## config.mk

```make
export PLATFORM = ihp-sg13g2
export DESIGN_NAME = kbd_msg_buffer
export DESIGN_NICKNAME = d
export VERILOG_FILES = /design/src/rtl/kbd_msg_buffer_pkg.sv /design/src/rtl/kbd_msg_buffer_line_editor.sv /design/src/rtl/kbd_msg_buffer.sv
export SDC_FILE = /design/constraint.sdc
export NUM_CORES = 1
export LEC_CHECK = 0
export ABC_AREA = 1
export BUFFER_PORTS_ARGS = -buffer_cell sg13g2_buf_2
export CORE_MARGIN = 20
export CORE_UTILIZATION = 55
export DETAILED_ROUTE_END_ITERATION = 6
export PLACE_DENSITY = 0.91
export REMOVE_ABC_BUFFERS = 1
export SLEW_MARGIN = 15
export SYNTH_ARGS = -nofsm -noshare
export SYNTH_HDL_FRONTEND = slang
export SYNTH_SLANG_ARGS = --single-unit
```

## constraint.sdc

```tcl
create_clock -name clock_65mhz -period 4.62 [get_ports clock_65mhz]
set_input_delay 0.924 -clock clock_65mhz [delete_from_list [all_inputs] [get_ports clock_65mhz]]
set_output_delay 0.924 -clock clock_65mhz [all_outputs]
set_load 0.05 [all_outputs]
```

## src/rtl/kbd_msg_buffer_pkg.sv

```systemverilog
// Shared types, ASCII constants and the keystroke classifier for the keyboard message buffer.
package kbd_msg_pkg;

   typedef logic [7:0] char_t;

   localparam char_t ASCII_BS       = 8'h08;
   localparam char_t ASCII_CR       = 8'h0D;
   localparam char_t ASCII_SPACE    = 8'h20;
   localparam char_t ASCII_PRINT_LO = 8'h20;
   localparam char_t ASCII_PRINT_HI = 8'h7E;

   typedef enum logic {IDLE, PEND} msg_state_t;

   typedef enum logic [1:0] {CL_PRINT, CL_BS, CL_CR, CL_OTHER} char_class_t;

   function automatic char_class_t char_class(input char_t c);
      if (c >= ASCII_PRINT_LO && c <= ASCII_PRINT_HI) return CL_PRINT;
      else if (c == ASCII_BS)                         return CL_BS;
      else if (c == ASCII_CR)                         return CL_CR;
      else                                            return CL_OTHER;
   endfunction

endpackage

```

## src/rtl/kbd_msg_buffer_line_editor.sv

```systemverilog
// Editable line buffer: applies PRINT/BS keystrokes, flags discarded keys and requests commits.
// KBD_AUTOSEND_EN: a full buffer keeps requesting a commit until it is granted.
module kbd_line_editor
   import kbd_msg_pkg::*;
#(
   parameter int    MSG_CHARS = 16,
   parameter char_t PAD_CHAR  = ASCII_SPACE,
   localparam int   LW        = $clog2(MSG_CHARS + 1)
) (
   input  logic                   clock_65mhz,
   input  logic                   reset_n,
   input  logic [7:0]             ascii,
   input  logic                   char_rdy,
   input  logic                   clear,
   output logic                   commit_req,
   output logic [MSG_CHARS*8-1:0] edit_string,
   output logic [LW-1:0]          edit_len,
   output logic                   drop
);

   localparam logic [LW-1:0] FULL = LW'(MSG_CHARS);

   char_t         slots   [MSG_CHARS];
   char_t         slots_n [MSG_CHARS];
   logic [LW-1:0] len_q;
   logic [LW-1:0] len_n;
   logic          drop_n;
   char_class_t   cls;

   assign cls = char_class(ascii);

`ifdef KBD_AUTOSEND_EN
   assign commit_req = (char_rdy && cls == CL_CR && len_q != '0) || (len_q == FULL);
`else
   assign commit_req = char_rdy && cls == CL_CR && len_q != '0;
`endif

   // A granted commit clears first, so a keystroke in the same cycle edits the fresh line.
   always_comb begin
      len_n  = clear ? '0 : len_q;
      drop_n = 1'b0;
      for (int i = 0; i < MSG_CHARS; i++) slots_n[i] = clear ? PAD_CHAR : slots[i];
      if (char_rdy) begin
         case (cls)
            CL_PRINT: begin
               if (len_n != FULL) begin
                  for (int i = 0; i < MSG_CHARS; i++)
                     if (LW'(i) == len_n) slots_n[i] = ascii;
                  len_n = len_n + 1'b1;
               end else begin
                  drop_n = 1'b1;
               end
            end
            CL_BS: begin
               if (len_n != '0) begin
                  for (int i = 0; i < MSG_CHARS; i++)
                     if (LW'(i) == len_n - 1'b1) slots_n[i] = PAD_CHAR;
                  len_n = len_n - 1'b1;
               end
            end
            CL_CR:   drop_n = (len_q != '0) && !clear;
            default: drop_n = 1'b1;
         endcase
      end
   end

   always_ff @(posedge clock_65mhz or negedge reset_n) begin
      if (!reset_n) begin
         for (int i = 0; i < MSG_CHARS; i++) slots[i] <= PAD_CHAR;
         len_q <= '0;
         drop  <= 1'b0;
      end else begin
         for (int i = 0; i < MSG_CHARS; i++) slots[i] <= slots_n[i];
         len_q <= len_n;
         drop  <= drop_n;
      end
   end

   for (genvar g = 0; g < MSG_CHARS; g++) begin : g_pack
      assign edit_string[(MSG_CHARS-g)*8-1 -: 8] = slots[g];
   end

   assign edit_len = len_q;

endmodule

```

## src/rtl/kbd_msg_buffer.sv

```systemverilog
// Keyboard line buffer with committed-message register and valid/ready handoff to the laser path.
// Optional build macro: KBD_AUTOSEND_EN (auto-commit when the line fills).
module kbd_msg_buffer
   import kbd_msg_pkg::*;
#(
   parameter int    MSG_CHARS = 16,
   parameter char_t PAD_CHAR  = ASCII_SPACE,
   localparam int   LW        = $clog2(MSG_CHARS + 1)
) (
   input  logic                   clock_65mhz,
   input  logic                   reset_n,
   input  logic [7:0]             ascii,
   input  logic                   char_rdy,
   input  logic                   msg_ready,
   output logic                   msg_valid,
   output logic [MSG_CHARS*8-1:0] msg_string,
   output logic [LW-1:0]          msg_len,
   output logic [MSG_CHARS*8-1:0] edit_string,
   output logic [LW-1:0]          edit_len,
   output logic                   drop
);

   msg_state_t state;
   logic       commit_req;
   logic       grant;

   // The output slot is free when idle, or when the pending message leaves this cycle.
   assign grant = commit_req && (state == IDLE || msg_ready);

   kbd_line_editor #(
      .MSG_CHARS (MSG_CHARS),
      .PAD_CHAR  (PAD_CHAR)
   ) u_editor (
      .clock_65mhz (clock_65mhz),
      .reset_n     (reset_n),
      .ascii       (ascii),
      .char_rdy    (char_rdy),
      .clear       (grant),
      .commit_req  (commit_req),
      .edit_string (edit_string),
      .edit_len    (edit_len),
      .drop        (drop)
   );

   always_ff @(posedge clock_65mhz or negedge reset_n) begin
      if (!reset_n) begin
         state      <= IDLE;
         msg_valid  <= 1'b0;
         msg_string <= {MSG_CHARS{PAD_CHAR}};
         msg_len    <= '0;
      end else if (grant) begin
         state      <= PEND;
         msg_valid  <= 1'b1;
         msg_string <= edit_string;
         msg_len    <= edit_len;
      end else if (state == PEND && msg_ready) begin
         state      <= IDLE;
         msg_valid  <= 1'b0;
      end
   end

endmodule

```

## ihp-sg13g2_excerpts/config.mk

```make
# From ihp-sg13g2/config.mk (excerpt)
# The design's config.mk overrides what is set with ?=.
export DONT_USE_CELLS += \
sg13g2_lgcp_1 \
sg13g2_sighold \
sg13g2_slgcp_1 \
sg13g2_dfrbp_2
export IO_PLACER_V ?= Metal2
export IO_PLACER_H ?= Metal3
export MIN_ROUTING_LAYER    ?= Metal2
export MAX_ROUTING_LAYER    ?= Metal5
```

## ihp-sg13g2_excerpts/tech.lef

```lef
# From ihp-sg13g2/lef/sg13g2_tech.lef (excerpt)
LAYER Metal2
  TYPE ROUTING ;
  DIRECTION VERTICAL ;
  PITCH 0.48 ;
  WIDTH 0.20 ;
END Metal2
LAYER Metal3
  TYPE ROUTING ;
  DIRECTION HORIZONTAL ;
  PITCH 0.42 ;
  WIDTH 0.20 ;
END Metal3
LAYER Metal4
  TYPE ROUTING ;
  DIRECTION VERTICAL ;
  PITCH 0.48 ;
  WIDTH 0.20 ;
END Metal4
LAYER Metal5
  TYPE ROUTING ;
  DIRECTION HORIZONTAL ;
  PITCH 0.42 ;
  WIDTH 0.20 ;
END Metal5
# From ihp-sg13g2/lef/sg13g2_stdcell.lef (excerpt)
SITE CoreSite
  CLASS CORE ;
  SIZE 0.48 BY 3.78 ;
END CoreSite
```

## ihp-sg13g2_excerpts/setRC.tcl

```tcl
# From ihp-sg13g2/setRC.tcl (excerpt)
# kohm/um and pF/um, for estimates until the routed wires are extracted.
set_layer_rc -layer Metal2 -resistance 2.53519E-03 -capacitance 1.69121E-04
set_layer_rc -layer Metal3 -resistance 1.54329E-03 -capacitance 1.82832E-04
set_layer_rc -layer Metal4 -resistance 6.31424E-04 -capacitance 1.66454E-04
set_layer_rc -layer Metal5 -resistance 6.84051E-04 -capacitance 8.57431E-05
set_wire_rc -signal -resistance 2.07259E-03 -capacitance 1.73072E-04
set_wire_rc -clock -resistance 2.48603E-03 -capacitance 1.44812E-04
```

## ihp-sg13g2_excerpts/cells.lib

```liberty
/* An excerpt, not the whole library; the values are those that the flow read. Cells: for some kinds
   of gate, the type with the most total area after synthesis of the first run. It also covers part
   of the worst setup path after layout of the first run. Delay tables are given for some arcs of
   that path, cut to the rows and columns near its slews and loads. Where several tables fit an
   arc's edges, the slowest sets its delay; tables that set no delay on this path are left out.
   Everything else is left out. */
/* ihp-sg13g2/lib/sg13g2_stdcell_typ_1p20V_25C.lib */
library (sg13g2_stdcell_typ_1p20V_25C) {
  delay_model : table_lookup;
  capacitive_load_unit (1,pf);
  leakage_power_unit : "1pW";
  time_unit : "1ns";
  voltage_unit : "1V";
  nom_temperature : 25;
  nom_voltage : 1.2;
  operating_conditions (sg13g2_stdcell_typ_1p20V_25C) {
    process : 1;
    temperature : 25;
    voltage : 1.2;
  }
  lu_table_template (TIMING_DELAY_7x7ds1) {
    variable_1 : input_net_transition;
    variable_2 : total_output_net_capacitance;
  }
  cell (sg13g2_a21oi_2) {
    area : 14.5152;
    pin (Y) {
      direction : "output";
      function : "!((A1*A2)+B1)";
      timing () {
        related_pin : "B1";
        timing_sense : negative_unate;
        timing_type : combinational;
        when : "(A1 * !A2)";
        cell_rise (TIMING_DELAY_7x7ds1) {
          index_1 ("0.0186, 0.0966, 0.174");
          index_2 ("0.001, 0.0468");
          values ( \
            "0.0401992, 0.177198", \
            "0.0660543, 0.212434", \
            "0.0811689, 0.246335" \
          );
        }
      }
    }
    pin (A1) {
      direction : "input";
      capacitance : 0.00581304;
    }
    pin (A2) {
      direction : "input";
      capacitance : 0.00608028;
    }
    pin (B1) {
      direction : "input";
      capacitance : 0.00564011;
    }
  }
  cell (sg13g2_buf_1) {
    area : 7.2576;
    pin (X) {
      direction : "output";
      function : "A";
      timing () {
        related_pin : "A";
        timing_sense : positive_unate;
        timing_type : combinational;
        cell_fall (TIMING_DELAY_7x7ds1) {
          index_1 ("0.0186, 0.0966, 0.174");
          index_2 ("0.0234, 0.039, 0.0648");
          values ( \
            "0.107891, 0.142774, 0.200168", \
            "0.142136, 0.177085, 0.234525", \
            "0.163464, 0.198522, 0.256115" \
          );
        }
      }
    }
    pin (A) {
      direction : "input";
      capacitance : 0.00226339;
    }
  }
  cell (sg13g2_dfrbpq_1) {
    area : 48.9888;
    cell_leakage_power : 510.516;
    pin (Q) {
      direction : "output";
      function : "IQ";
    }
    pin (CLK) {
      direction : "input";
      capacitance : 0.00276968;
    }
    pin (D) {
      direction : "input";
      capacitance : 0.00141962;
    }
    pin (RESET_B) {
      direction : "input";
      capacitance : 0.00508666;
    }
    ff (IQ,IQN) {
      clear : "RESET_B'";
      clocked_on : "CLK";
      next_state : "D";
    }
  }
  cell (sg13g2_inv_8) {
    area : 18.144;
    pin (Y) {
      direction : "output";
      function : "!(A)";
      timing () {
        related_pin : "A";
        timing_sense : negative_unate;
        timing_type : combinational;
        cell_fall (TIMING_DELAY_7x7ds1) {
          index_1 ("0.0966, 0.174");
          index_2 ("0.001, 0.1872");
          values ( \
            "0.0310848, 0.117886", \
            "0.0387197, 0.151832" \
          );
        }
      }
    }
    pin (A) {
      direction : "input";
      capacitance : 0.0224507;
    }
  }
  cell (sg13g2_nand2_1) {
    area : 7.2576;
    cell_leakage_power : 81.2456;
    pin (Y) {
      direction : "output";
      function : "!(A*B)";
    }
    pin (A) {
      direction : "input";
      capacitance : 0.00288593;
    }
    pin (B) {
      direction : "input";
      capacitance : 0.00297812;
    }
  }
  cell (sg13g2_nand3_1) {
    area : 9.072;
    pin (Y) {
      direction : "output";
      function : "!(A*B*C)";
      timing () {
        related_pin : "A";
        timing_sense : negative_unate;
        timing_type : combinational;
        cell_fall (TIMING_DELAY_7x7ds1) {
          index_1 ("0.0966, 0.174, 0.3294");
          index_2 ("0.0234, 0.039");
          values ( \
            "0.217081, 0.310674", \
            "0.252329, 0.347774", \
            "0.311207, 0.416124" \
          );
        }
      }
    }
    pin (A) {
      direction : "input";
      capacitance : 0.00287977;
    }
    pin (B) {
      direction : "input";
      capacitance : 0.00300949;
    }
    pin (C) {
      direction : "input";
      capacitance : 0.00297917;
    }
  }
  cell (sg13g2_nor2b_1) {
    area : 9.072;
    pin (Y) {
      direction : "output";
      function : "!(A+!B_N)";
      timing () {
        related_pin : "B_N";
        timing_sense : positive_unate;
        timing_type : combinational;
        cell_rise (TIMING_DELAY_7x7ds1) {
          index_1 ("0.0186, 0.0966");
          index_2 ("0.001, 0.0234");
          values ( \
            "0.0718906, 0.203199", \
            "0.105429, 0.236985" \
          );
        }
      }
    }
    pin (A) {
      direction : "input";
      capacitance : 0.00292348;
    }
    pin (B_N) {
      direction : "input";
      capacitance : 0.00226593;
    }
  }
  cell (sg13g2_o21ai_1) {
    area : 9.072;
    cell_leakage_power : 126.64;
    pin (Y) {
      direction : "output";
      function : "!((A1+A2)*B1)";
      timing () {
        related_pin : "B1";
        timing_sense : negative_unate;
        timing_type : combinational;
        when : "(!A1 * A2)";
        cell_rise (TIMING_DELAY_7x7ds1) {
          index_1 ("0.0186, 0.0966, 0.174");
          index_2 ("0.001, 0.0234, 0.039");
          values ( \
            "0.0262113, 0.103863, 0.156151", \
            "0.049992, 0.147256, 0.200681", \
            "0.0625123, 0.18345, 0.241251" \
          );
        }
      }
    }
    pin (A1) {
      direction : "input";
      capacitance : 0.00337155;
    }
    pin (A2) {
      direction : "input";
      capacitance : 0.0033406;
    }
    pin (B1) {
      direction : "input";
      capacitance : 0.00320963;
    }
  }
}
```

# Word-level counts from Yosys, hierarchy flattened
# Cells that the tools add are included.
# classes
n_addsub,2
n_lt_le_gt_ge,2
n_eq_ne,35
n_mux,65
bitwise_logic,1
n_reduce_logical,14
# ops
op,n
two-way mux 128 bit,3
two-way mux 8 bit,48
case mux 128 bit (2 select lines),1
"equality test 4 x 5 -> 1 bit, first input constant",16
"equality test 3 x 5 -> 1 bit, first input constant",8
"equality test 2 x 5 -> 1 bit, first input constant",4
two-way mux 5 bit,4
"equality test 8 x 4 -> 1 bit, second input constant",2
"equality test 1 x 5 -> 1 bit, first input constant",2
logical NOT 5 bit,2
case mux 5 bit (2 select lines),1
nonzero test 5 bit,2
"greater-or-equal comparator 8 x 6 -> 1 bit, second input constant",1
"less-or-equal comparator 8 x 7 -> 1 bit, second input constant",1
logical AND 1 bit,6
"adder 5 x 1 -> 5 bit, second input constant",1
two-way mux 1 bit,5
"inequality test 5 bit, second input constant",1
"subtractor 5 x 1 -> 5 bit, second input constant",1
two-way mux 2 bit,2
case mux 1 bit (3 select lines),1
"equality test 2 x 1 -> 1 bit, second input constant",1
"equality test 2 bit, second input constant",1
logical NOT 2 bit,1
4 further kinds,4
# word_totals
regBits,268
elab_cells,140

# Logic depth before layout (Yosys ltp)
# Gate-level depths: netlist of the first run.
# logic_depth
depth_word,15
ltp_mapped,19

# Cells and area by module
# A second synthesis of the first run with hierarchy kept.
# hier_totals
hier_cells,1605
hier_area_um2,24173.1
# modules_own_cells
module,instances,cells_per_inst,area_each_um2,seq_area_each_um2
kbd_line_editor,1,990,13410.1,6564.5
kbd_msg_buffer,1,615,10763.0,6564.5

# Worst setup path after synthesis of the first run
# OpenSTA, ideal clock, no wires.
# synth_timing
kind,input port to flip-flop
start,input port char_rdy
end,register u_editor.slots (netlist bit u_editor.edit_string[15])
arrival_ns,2.337
required_time_ns,4.503
setup_slack_ns,2.167
cell_stages,16
cell_sequence,buf_8 -> inv_8 -> a21oi_2 -> nor2b_1 -> nand2_2 -> buf_4 -> o21ai_1 -> buf_8 -> nand4_1 -> nand2_2 -> buf_8 -> nand3_1 -> nand2_2 -> nand3_1 -> buf_4 -> and2_1
# synth_rtl
element,line,source
from (decl),kbd_msg_buffer.sv:13,"input logic char_rdy,"
to (decl),kbd_msg_buffer_line_editor.sv:23,char_t slots [MSG_CHARS];

# Use of the excerpt's cells after synthesis of the first run
# synth_cell_usage
cell,n,total_area_um2
dfrbpq_1,268,13129.0
nand2_1,448,3251.4
o21ai_1,136,1233.8
nand3_1,52,471.7
buf_1,63,457.2
nor2b_1,6,54.4
a21oi_2,2,29.0
inv_8,1,18.1
other types (23),454,3828.1
all cells,1430,22472.9

# Worst setup path after layout of the first run, arc by arc
# Loads are pin plus wire capacitance. Wire resistance can move a delay away from a plain table lookup.
# layout_path_start
kind,input port to flip-flop
input_arrival_ns,0.9240
# layout_path_arcs
cell,pins,edges,wire_delay_in_ns,input_transition_ns,fanout,output_load_pF,arc_delay_ns,t_out_ns
buf_2,A to X,rise to rise,0.0002,0.0004,8,0.0652,0.1425,1.0667
inv_8,A to Y,rise to fall,0.0008,0.1389,3,0.0204,0.0458,1.1132
a21oi_2,B1 to Y,fall to rise,0.0002,0.0319,2,0.0134,0.0820,1.1954
nor2b_1,B_N to Y,rise to rise,0.0002,0.0805,1,0.0068,0.1324,1.3281
nand2_2,A to Y,rise to fall,0.0001,0.0730,8,0.0471,0.1575,1.4857
o21ai_1,B1 to Y,fall to rise,0.0004,0.1492,4,0.0183,0.1458,1.6318
buf_1,A to X,rise to rise,0.0002,0.2120,8,0.0409,0.2270,1.8590
nand3_1,A to Y,rise to fall,0.0009,0.1723,5,0.0281,0.2800,2.1399
nand2_1,A to Y,fall to rise,0.0007,0.2569,1,0.0071,0.0964,2.2370
nand2_2,A to Y,rise to fall,0.0000,0.0776,5,0.0205,0.0930,2.3300
buf_1,A to X,fall to fall,0.0002,0.0840,6,0.0248,0.1395,2.4697
nand3_1,B to Y,fall to rise,0.0004,0.0833,3,0.0398,0.1753,2.6454
inv_4,A to Y,rise to fall,0.0006,0.1781,2,0.0094,0.0504,2.6963
buf_1,A to X,fall to fall,0.0000,0.0366,8,0.0454,0.1642,2.8606
o21ai_1,A2 to Y,fall to rise,0.0003,0.1450,7,0.0448,0.4205,3.2814
nand2_1,A to Y,rise to fall,0.0012,0.4605,1,0.0074,0.1508,3.4334
nand2_1,A to Y,fall to rise,0.0001,0.1174,1,0.0043,0.0599,3.4934
# layout_path_end
arrival_ns,3.4935
required_time_ns,4.7992
setup_slack_ns,1.3057

==> flow_summary_export.csv, run 1 <==
group,metric,value,unit
critical_path,setup.worst_path.start,"char_rdy",
critical_path,endpoint,"u_editor.edit_string[72]$_DFF_PN0_",
timing,fin_hold_ws,285,ps
critical_path,reg2reg_depth,17,
timing,post-route-period-util,71.7,%
routing,ant_nets,0,
cts,ctsResizeCount,0,
flow_run,cap_violations,0,
critical_path,arrival,3490,ps
cts,worst_skew_pair.late_latency,300,ps
cts,numCtsBuffers,43,
cts,cts_buffer_depth,3,
grt,grt_pass1_wl,82400,µm
placement,numPortBuffers,279,
pwr,p_comb_share,18.8,%
logic_synthesis,synth_area_leaders,"dfrbpq_1 (58%), nand2_1 (14%), o21ai_1 (5.5%), nor2_1 (4.2%), inv_1 (3.6%)",
critical_path,cp_num_buf_inv,6,
grt,grt_overflow,0,
timing,max_freq,302,MHz
placement,dpl.cell_count,1752,
critical_path,r2r_end,"u_editor.edit_string[72]$_DFF_PN0_",
pwr,power.total,7.02,mW
logic_synthesis,synth_cells,1430,
grt,grt-busiest-layer,"Metal2",
final_layout,fin_cells,1802,
cts,clkTransAtPathRegs,30,ps
routing,via_per_inst,6.23,
pwr,sequentialPowerShare,51.3,%
timing,skew,7.18,ps
timing,worstMarginPinSlew,692,ps
critical_path,max_stage_delay,420,ps
grt,use_metal2,31.5,%
pwr,p_int,5.22,mW
critical_path,path_depth,17,
final_layout,drive_gt1_share,21.4,%
logic_synthesis,yosysSeqAreaShare,58.4,%
logic_synthesis,synth_top_area_share,58.4,%
timing,setup_tns,0,ps
pwr,p_leak,980,nW
floorplanning,coreArea,0.0396,mm²
floorplanning,initial_core_util,56.7,%
cts,ctsHoldBuffers,0,
routing,num_vias,11200,
floorplanning,tap_cells,0,
final_layout,area_growth,21.1,%
logic_synthesis,yosysTopAreaCell,"dfrbpq_1",
grt,antenna_found_initial,0,
timing,final_hold_viol_count,0,
timing,final_max_slew_viol_count,0,
grt,grt_util_metal4,0.559,%
cts,numClockSinks,268,
grt,grt_util_metal3,18.2,%
pwr,swShare,25.6,%
placement,globalplace.congestion,0.586,
placement,place_area,0.0252,mm²
critical_path,reg2reg_from,"u_editor.edit_len[1]$_DFF_PN0_",
critical_path,cpMaxStageDelayCell,"o21ai_1",
floorplanning,io_pins,280,
pwr,peakVddDrop,0.00826,V
final_layout,n_antenna_cell,0,
placement,dp_hpwl,42700,µm
cts,cts_tree,"built",
critical_path,cp_max_fo,8,
critical_path,cp.required,4800,ps
floorplanning,dieArea,0.0586,mm²
logic_synthesis,synth-seq-cells,268,
floorplanning,dieHeight,242,µm
final_layout,fin_nets,1809,
timing,period_needed,3310,ps
critical_path,rrSetupSlack,1820,ps
grt,grt_usage,12.2,%
pwr,switchingPower,1.80,mW
critical_path,worstSetupPathType,"in2reg",
grt,first_global_vias,10900,
critical_path,endpoint_kind,"flip-flop",
critical_path,crit_family,"simple AND/OR/NAND/NOR gates",
routing,drc,0,
logic_synthesis,synth_area,0.0225,mm²
cts,clock-root-buffer,"buf_8",
logic_synthesis,synth_warnings,1,
status,status,"finished clean",
routing,drtIter0Drc,915,
pwr,p_clk_share,29.9,%
cts,htreeDepth,3,
routing,first_pass_iters,5,
critical_path,path_cells,"buf_2, inv_8, a21oi_2, nor2b_1, nand2_2, o21ai_1, buf_1, nand3_1, nand2_1, nand2_2, buf_1, nand3_1, inv_4, buf_1, o21ai_1, nand2_1, nand2_1",
timing,grt_setup_unrepaired,"no",
routing,drt-total-wl,55700,µm
routing,wl_per_cell,30.9,µm
final_layout,fin_area,0.0272,mm²
logic_synthesis,netlist-cell-type-count,31,
logic_synthesis,avgSynthCellArea,15.7,µm²
timing,maxSlewHeadroom,72.4,%
critical_path,crit_path_start_kind,"input port",
timing,setup_viol,0,
cts,postCtsSetupBuffers,0,
floorplanning,rows,52,
pwr,p_per_area,258,mW/mm²
floorplanning,die_w,242,µm
worst_hold_path,hold_class,"reg2reg",
grt,grt_max_degree,9,
timing,drv_fanout,0,
final_layout,num-fill-cells,1752,
[how the worst min path moves through the flow]
stage                                 from  depth (start not counted)                           to  slack [ps]
5_1_grt        msg_string[113]$_DFFE_PN0P_                          2  msg_string[113]$_DFFE_PN0P_         300
3_3_place_gp    msg_string[98]$_DFFE_PN0P_                          2   msg_string[98]$_DFFE_PN0P_         280
2_1_floorplan  msg_string[101]$_DFFE_PN1P_                          2  msg_string[101]$_DFFE_PN1P_         270
3_5_place_dp    msg_string[72]$_DFFE_PN0P_                          2   msg_string[72]$_DFFE_PN0P_         280
4_1_cts         msg_string[44]$_DFFE_PN0P_                          2   msg_string[44]$_DFFE_PN0P_         290
6_report       msg_string[109]$_DFFE_PN1P_                          2  msg_string[109]$_DFFE_PN1P_         290
[layout make-up]
cell class	instances	area, µm²	share of cell area [%]
sequential	268	13100	48.2
multi-input combinational	916	7680	28.2
timing repair buffer	411	3490	12.8
clock buffer	49	2030	7.45
inverter	157	882	3.24
clock inverter	1	10.9	0.0400
[worst min-delay path, delay by kind of cell (launching register included)]
kind	cells	cell delay, ps
AOI/OAI and AO/OA	1	40
and+or+nand+nor	1	40
DFF	1	170
[logic make-up (layout without fill, tap and decap cells)]
kind of cell / Yosys count / count (layout) / share of synthesized area, %
compound gates: 175 / 175 / 7.31
xor+xnor: 2 / 2 / 0.129
buf+inv: 246 / 618 / 7.40
flops: 268 / 268 / 58.4
mux: 27 / 27 / 2.18
simple gates: 712 / 712 / 24.6
[stage by stage]
step / util, % / worst slack (ps)
finish: 68.7 / 1310
global route: 68.7 / 1160
CTS: 68.7 / 1420
detailed placement: 63.6 / 1160
global placement: 63.6 / 1250
floorplan: - / -574
[synthesized netlist by cell type]
library cell,instances
nor2b_2,1
o21ai_1,136
a21o_1,1
buf_2,15
buf_4,8
inv_8,1
a21oi_2,2
nand2_1,448
buf_1,63
buf_8,3
nand2_2,41
dfrbpq_1,268
inv_1,150
nand3_1,52
nor4_1,1
a22oi_1,8
nor2_2,5
a221oi_1,5
a21oi_1,23
nand2b_1,4
nand4_1,6
nor3_1,9
nand3b_1,1
inv_2,5
xnor2_1,2
nor2_1,131
and3_1,2
inv_4,1
nor2b_1,6
mux2_1,27
and2_1,5
[flip-flops by register name, summed over array words and instances, names as in the netlist]
| register | count |
|---|---|
| state | 1 |
| msg_len | 5 |
| msg_string | 128 |
| u_editor.edit_len | 5 |
| u_editor.edit_string | 128 |
| u_editor.drop | 1 |
[power by group through the flow]
stage          clock network, mW  registers [mW]  logic (mW)
2_1_floorplan                  0            3.92       0.535
3_3_place_gp                   0            3.62        1.28
3_5_place_dp                   0            3.62        1.30
4_1_cts                     2.10            3.60        1.32
5_1_grt                     2.18            3.62        1.41
6_report                    2.10            3.60        1.32
[layer usage]
layer | vias to the layer above | share of wire (%) | wire [µm]
Metal4 | 22 | 6.1 | 3420
Metal1 | 5404 | - | -
Metal3 | 530 | 42 | 23500
Metal5 | - | 0.21 | 116
Metal2 | 5269 | 51 | 28600
[layout by cell type (no fill, tap or decap), types with 2 or more instances in the layout]
cell type / n
a22oi_1: 8
inv_4: 2
buf_1: 131
nor2_2: 5
buf_16: 40
buf_2: 280
nand2_1: 448
o21ai_1: 136
nand2_2: 41
xnor2_1: 2
nor2_1: 131
nand2b_1: 4
nor2b_1: 6
inv_2: 5
dfrbpq_1: 268
mux2_1: 27
a221oi_1: 5
nand4_1: 6
and3_1: 2
and2_1: 5
a21oi_2: 2
nand3_1: 52
nor3_1: 9
a21oi_1: 23
inv_1: 150
buf_8: 9
(Power assumes the default switching activity.)
==> run 2: changes to the inputs <==
CORE_UTILIZATION = 50   (was 55)
PLACE_DENSITY = 0.88   (was 0.91)
clock period = 2.9 ns   (was 4.62 ns; I/O delays follow)
==> flow_summary_export.csv, run 2 (same netlist as run 1, synthesis figures left out) <==
group,metric,value,unit
cts,clkTransAtPathRegs,30,ps
pwr,p_clk_share,29.8,%
placement,globalplace.congestion,0.595,
grt,grt_overflow,0,
cts,numCtsBuffers,43,
final_layout,final_cell_mix,"nand2_1 (448), buf_2 (283), dfrbpq_1 (268), inv_1 (150), buf_1 (141)",
placement,dp_hpwl,43700,µm
placement,dpl.cell_count,1765,
timing,max_freq,387,MHz
timing,drv_fanout,0,
critical_path,cpMaxStageDelayCell,"nand3_1",
floorplanning,rows,55,
cts,worst_skew_pair.late_latency,310,ps
final_layout,fin_area,0.0273,mm²
critical_path,cp.required,3080,ps
floorplanning,coreArea,0.0440,mm²
flow_run,cap_violations,0,
timing,setup_viol,0,
grt,antenna_found_initial,0,
pwr,sequentialPowerShare,51.3,%
final_layout,num-fill-cells,2148,
floorplanning,dieHeight,252,µm
final_layout,fin_cells,1815,
routing,via_per_inst,6.12,
routing,drtIter0Drc,824,
timing,period_needed,2590,ps
timing,post-route-period-util,89.2,%
routing,drc,0,
cts,clock-root-buffer,"buf_8",
grt,grt_usage,11.4,%
timing,setup_tns,0,ps
timing,final_hold_viol_count,0,
routing,num_vias,11100,
pwr,p_per_area,410,mW/mm²
final_layout,n_antenna_cell,0,
pwr,p_int,8.32,mW
routing,drt-total-wl,56100,µm
pwr,power.total,11.2,mW
critical_path,cpMostUsedCell,"nand2_1",
critical_path,crit_family,"simple AND/OR/NAND/NOR gates",
critical_path,path_cells,"buf_2, inv_8, a21oi_2, nor2b_1, nand2_2, o21ai_1, buf_1, nand3_1, nand2_1, nand2_1, nor2b_1, nand2_1, nand2_1, nand3_1, nand2_1, nand2_1",
routing,wl_metal3,24600,µm
floorplanning,io_pins,280,
final_layout,final_common_cell,"nand2_1",
critical_path,worstSetupPathType,"in2reg",
timing,maxSlewHeadroom,80.6,%
placement,numPortBuffers,279,
pwr,switchingPower,2.87,mW
final_layout,area_growth,21.6,%
cts,htreeDepth,3,
pwr,p_leak,1240,nW
grt,grt_max_degree,9,
cts,postCtsSetupBuffers,0,
critical_path,cp_num_buf_inv,3,
critical_path,crit_path_start_kind,"input port",
pwr,swShare,25.6,%
floorplanning,die_w,252,µm
floorplanning,dieArea,0.0635,mm²
final_layout,fin_nets,1822,
routing,ant_nets,0,
status,status,"finished clean",
routing,dr_wl_metal4,3340,µm
critical_path,endpoint_kind,"flip-flop",
pwr,p_comb_share,18.9,%
pwr,peakVddDrop,0.0127,V
timing,skew,7.95,ps
grt,grt_pass1_wl,83500,µm
floorplanning,initial_core_util,51.1,%
cts,numClockSinks,268,
worst_hold_path,hold_class,"reg2reg",
timing,final_max_slew_viol_count,0,
cts,cts_buffer_depth,3,
routing,wl_per_cell,30.9,µm
timing,worstMarginPinSlew,487,ps
final_layout,drive_gt1_share,21.4,%
timing,grt_setup_unrepaired,"no",
routing,wl_metal2,28100,µm
critical_path,arrival,2770,ps
critical_path,cp_max_fo,7,
placement,place_area,0.0253,mm²
critical_path,max_stage_delay,330,ps
cts,ctsResizeCount,0,
cts,ctsHoldBuffers,0,
floorplanning,tap_cells,0,
routing,first_pass_iters,4,
cts,cts_tree,"built",
grt,first_global_vias,10800,
run 2: changes by cell type in the layout (fill, tap and decap cells not counted):
cell and change:
buf_1 +10, buf_2 +3
run 2: area by class of cell:
cell class,instances,area (µm²),area share [%]
inverter,157,882,3.23
sequential,268,13100,48.1
multi-input combinational,916,7680,28.1
clock inverter,1,10.9,0.0398
timing repair buffer,424,3590,13.1
clock buffer,49,2030,7.42
run 2: worst paths after layout:
check / startpoint / to / slack, ps / cells past startpoint
worst max-delay path: char_rdy / u_editor.edit_string[82]$_DFF_PN0_ / 310 / 16
worst min-delay path: msg_string[73]$_DFFE_PN0P_ / msg_string[73]$_DFFE_PN0P_ / 290 / 2
worst max register to register: u_editor.edit_len[1]$_DFF_PN0_ / u_editor.edit_string[82]$_DFF_PN0_ / 470 / 16
worst min register to register: msg_string[73]$_DFFE_PN0P_ / msg_string[73]$_DFFE_PN0P_ / 290 / 2
max in group asynchronous: reset_n / msg_string[97]$_DFFE_PN0P_ / 1400 / 5
min in group asynchronous: reset_n / msg_string[33]$_DFFE_PN0P_ / 710 / 2
run 2: tightest hold or removal path, stage by stage (launching register included):
cell and delay [ps]:
dfrbpq_1 170, nand2_1 40, o21ai_1 40
run 2: layer usage:
metal	GRT usage (%)	up-vias
Metal5	0	-
Metal4	0.802	2
Metal3	17.4	468
Metal2	28.7	5204
Metal1	-	5437
run 2: through the flow:
| stage | worst slack, ps | utilization (%) | hold slack, ps |
|---|---|---|---|
| 3_3_place_gp | 183 | 57.5 | 277 |
| 2_1_floorplan | -1950 | - | 268 |
| 3_5_place_dp | 81.2 | 57.5 | 281 |
| 4_1_cts | 413 | 62.1 | 289 |
| 6_report | 314 | 62.1 | 287 |
| 5_1_grt | 138 | 62.1 | 298 |
run 2: power by group through the flow:
stage	clock [mW]	sequential (mW)	combinational [mW]
after floorplan	0	6.25	0.852
after global placement	0	5.77	2.05
after detailed placement	0	5.78	2.09
after CTS	3.35	5.74	2.10
after global routing	3.48	5.77	2.27
final	3.34	5.74	2.11
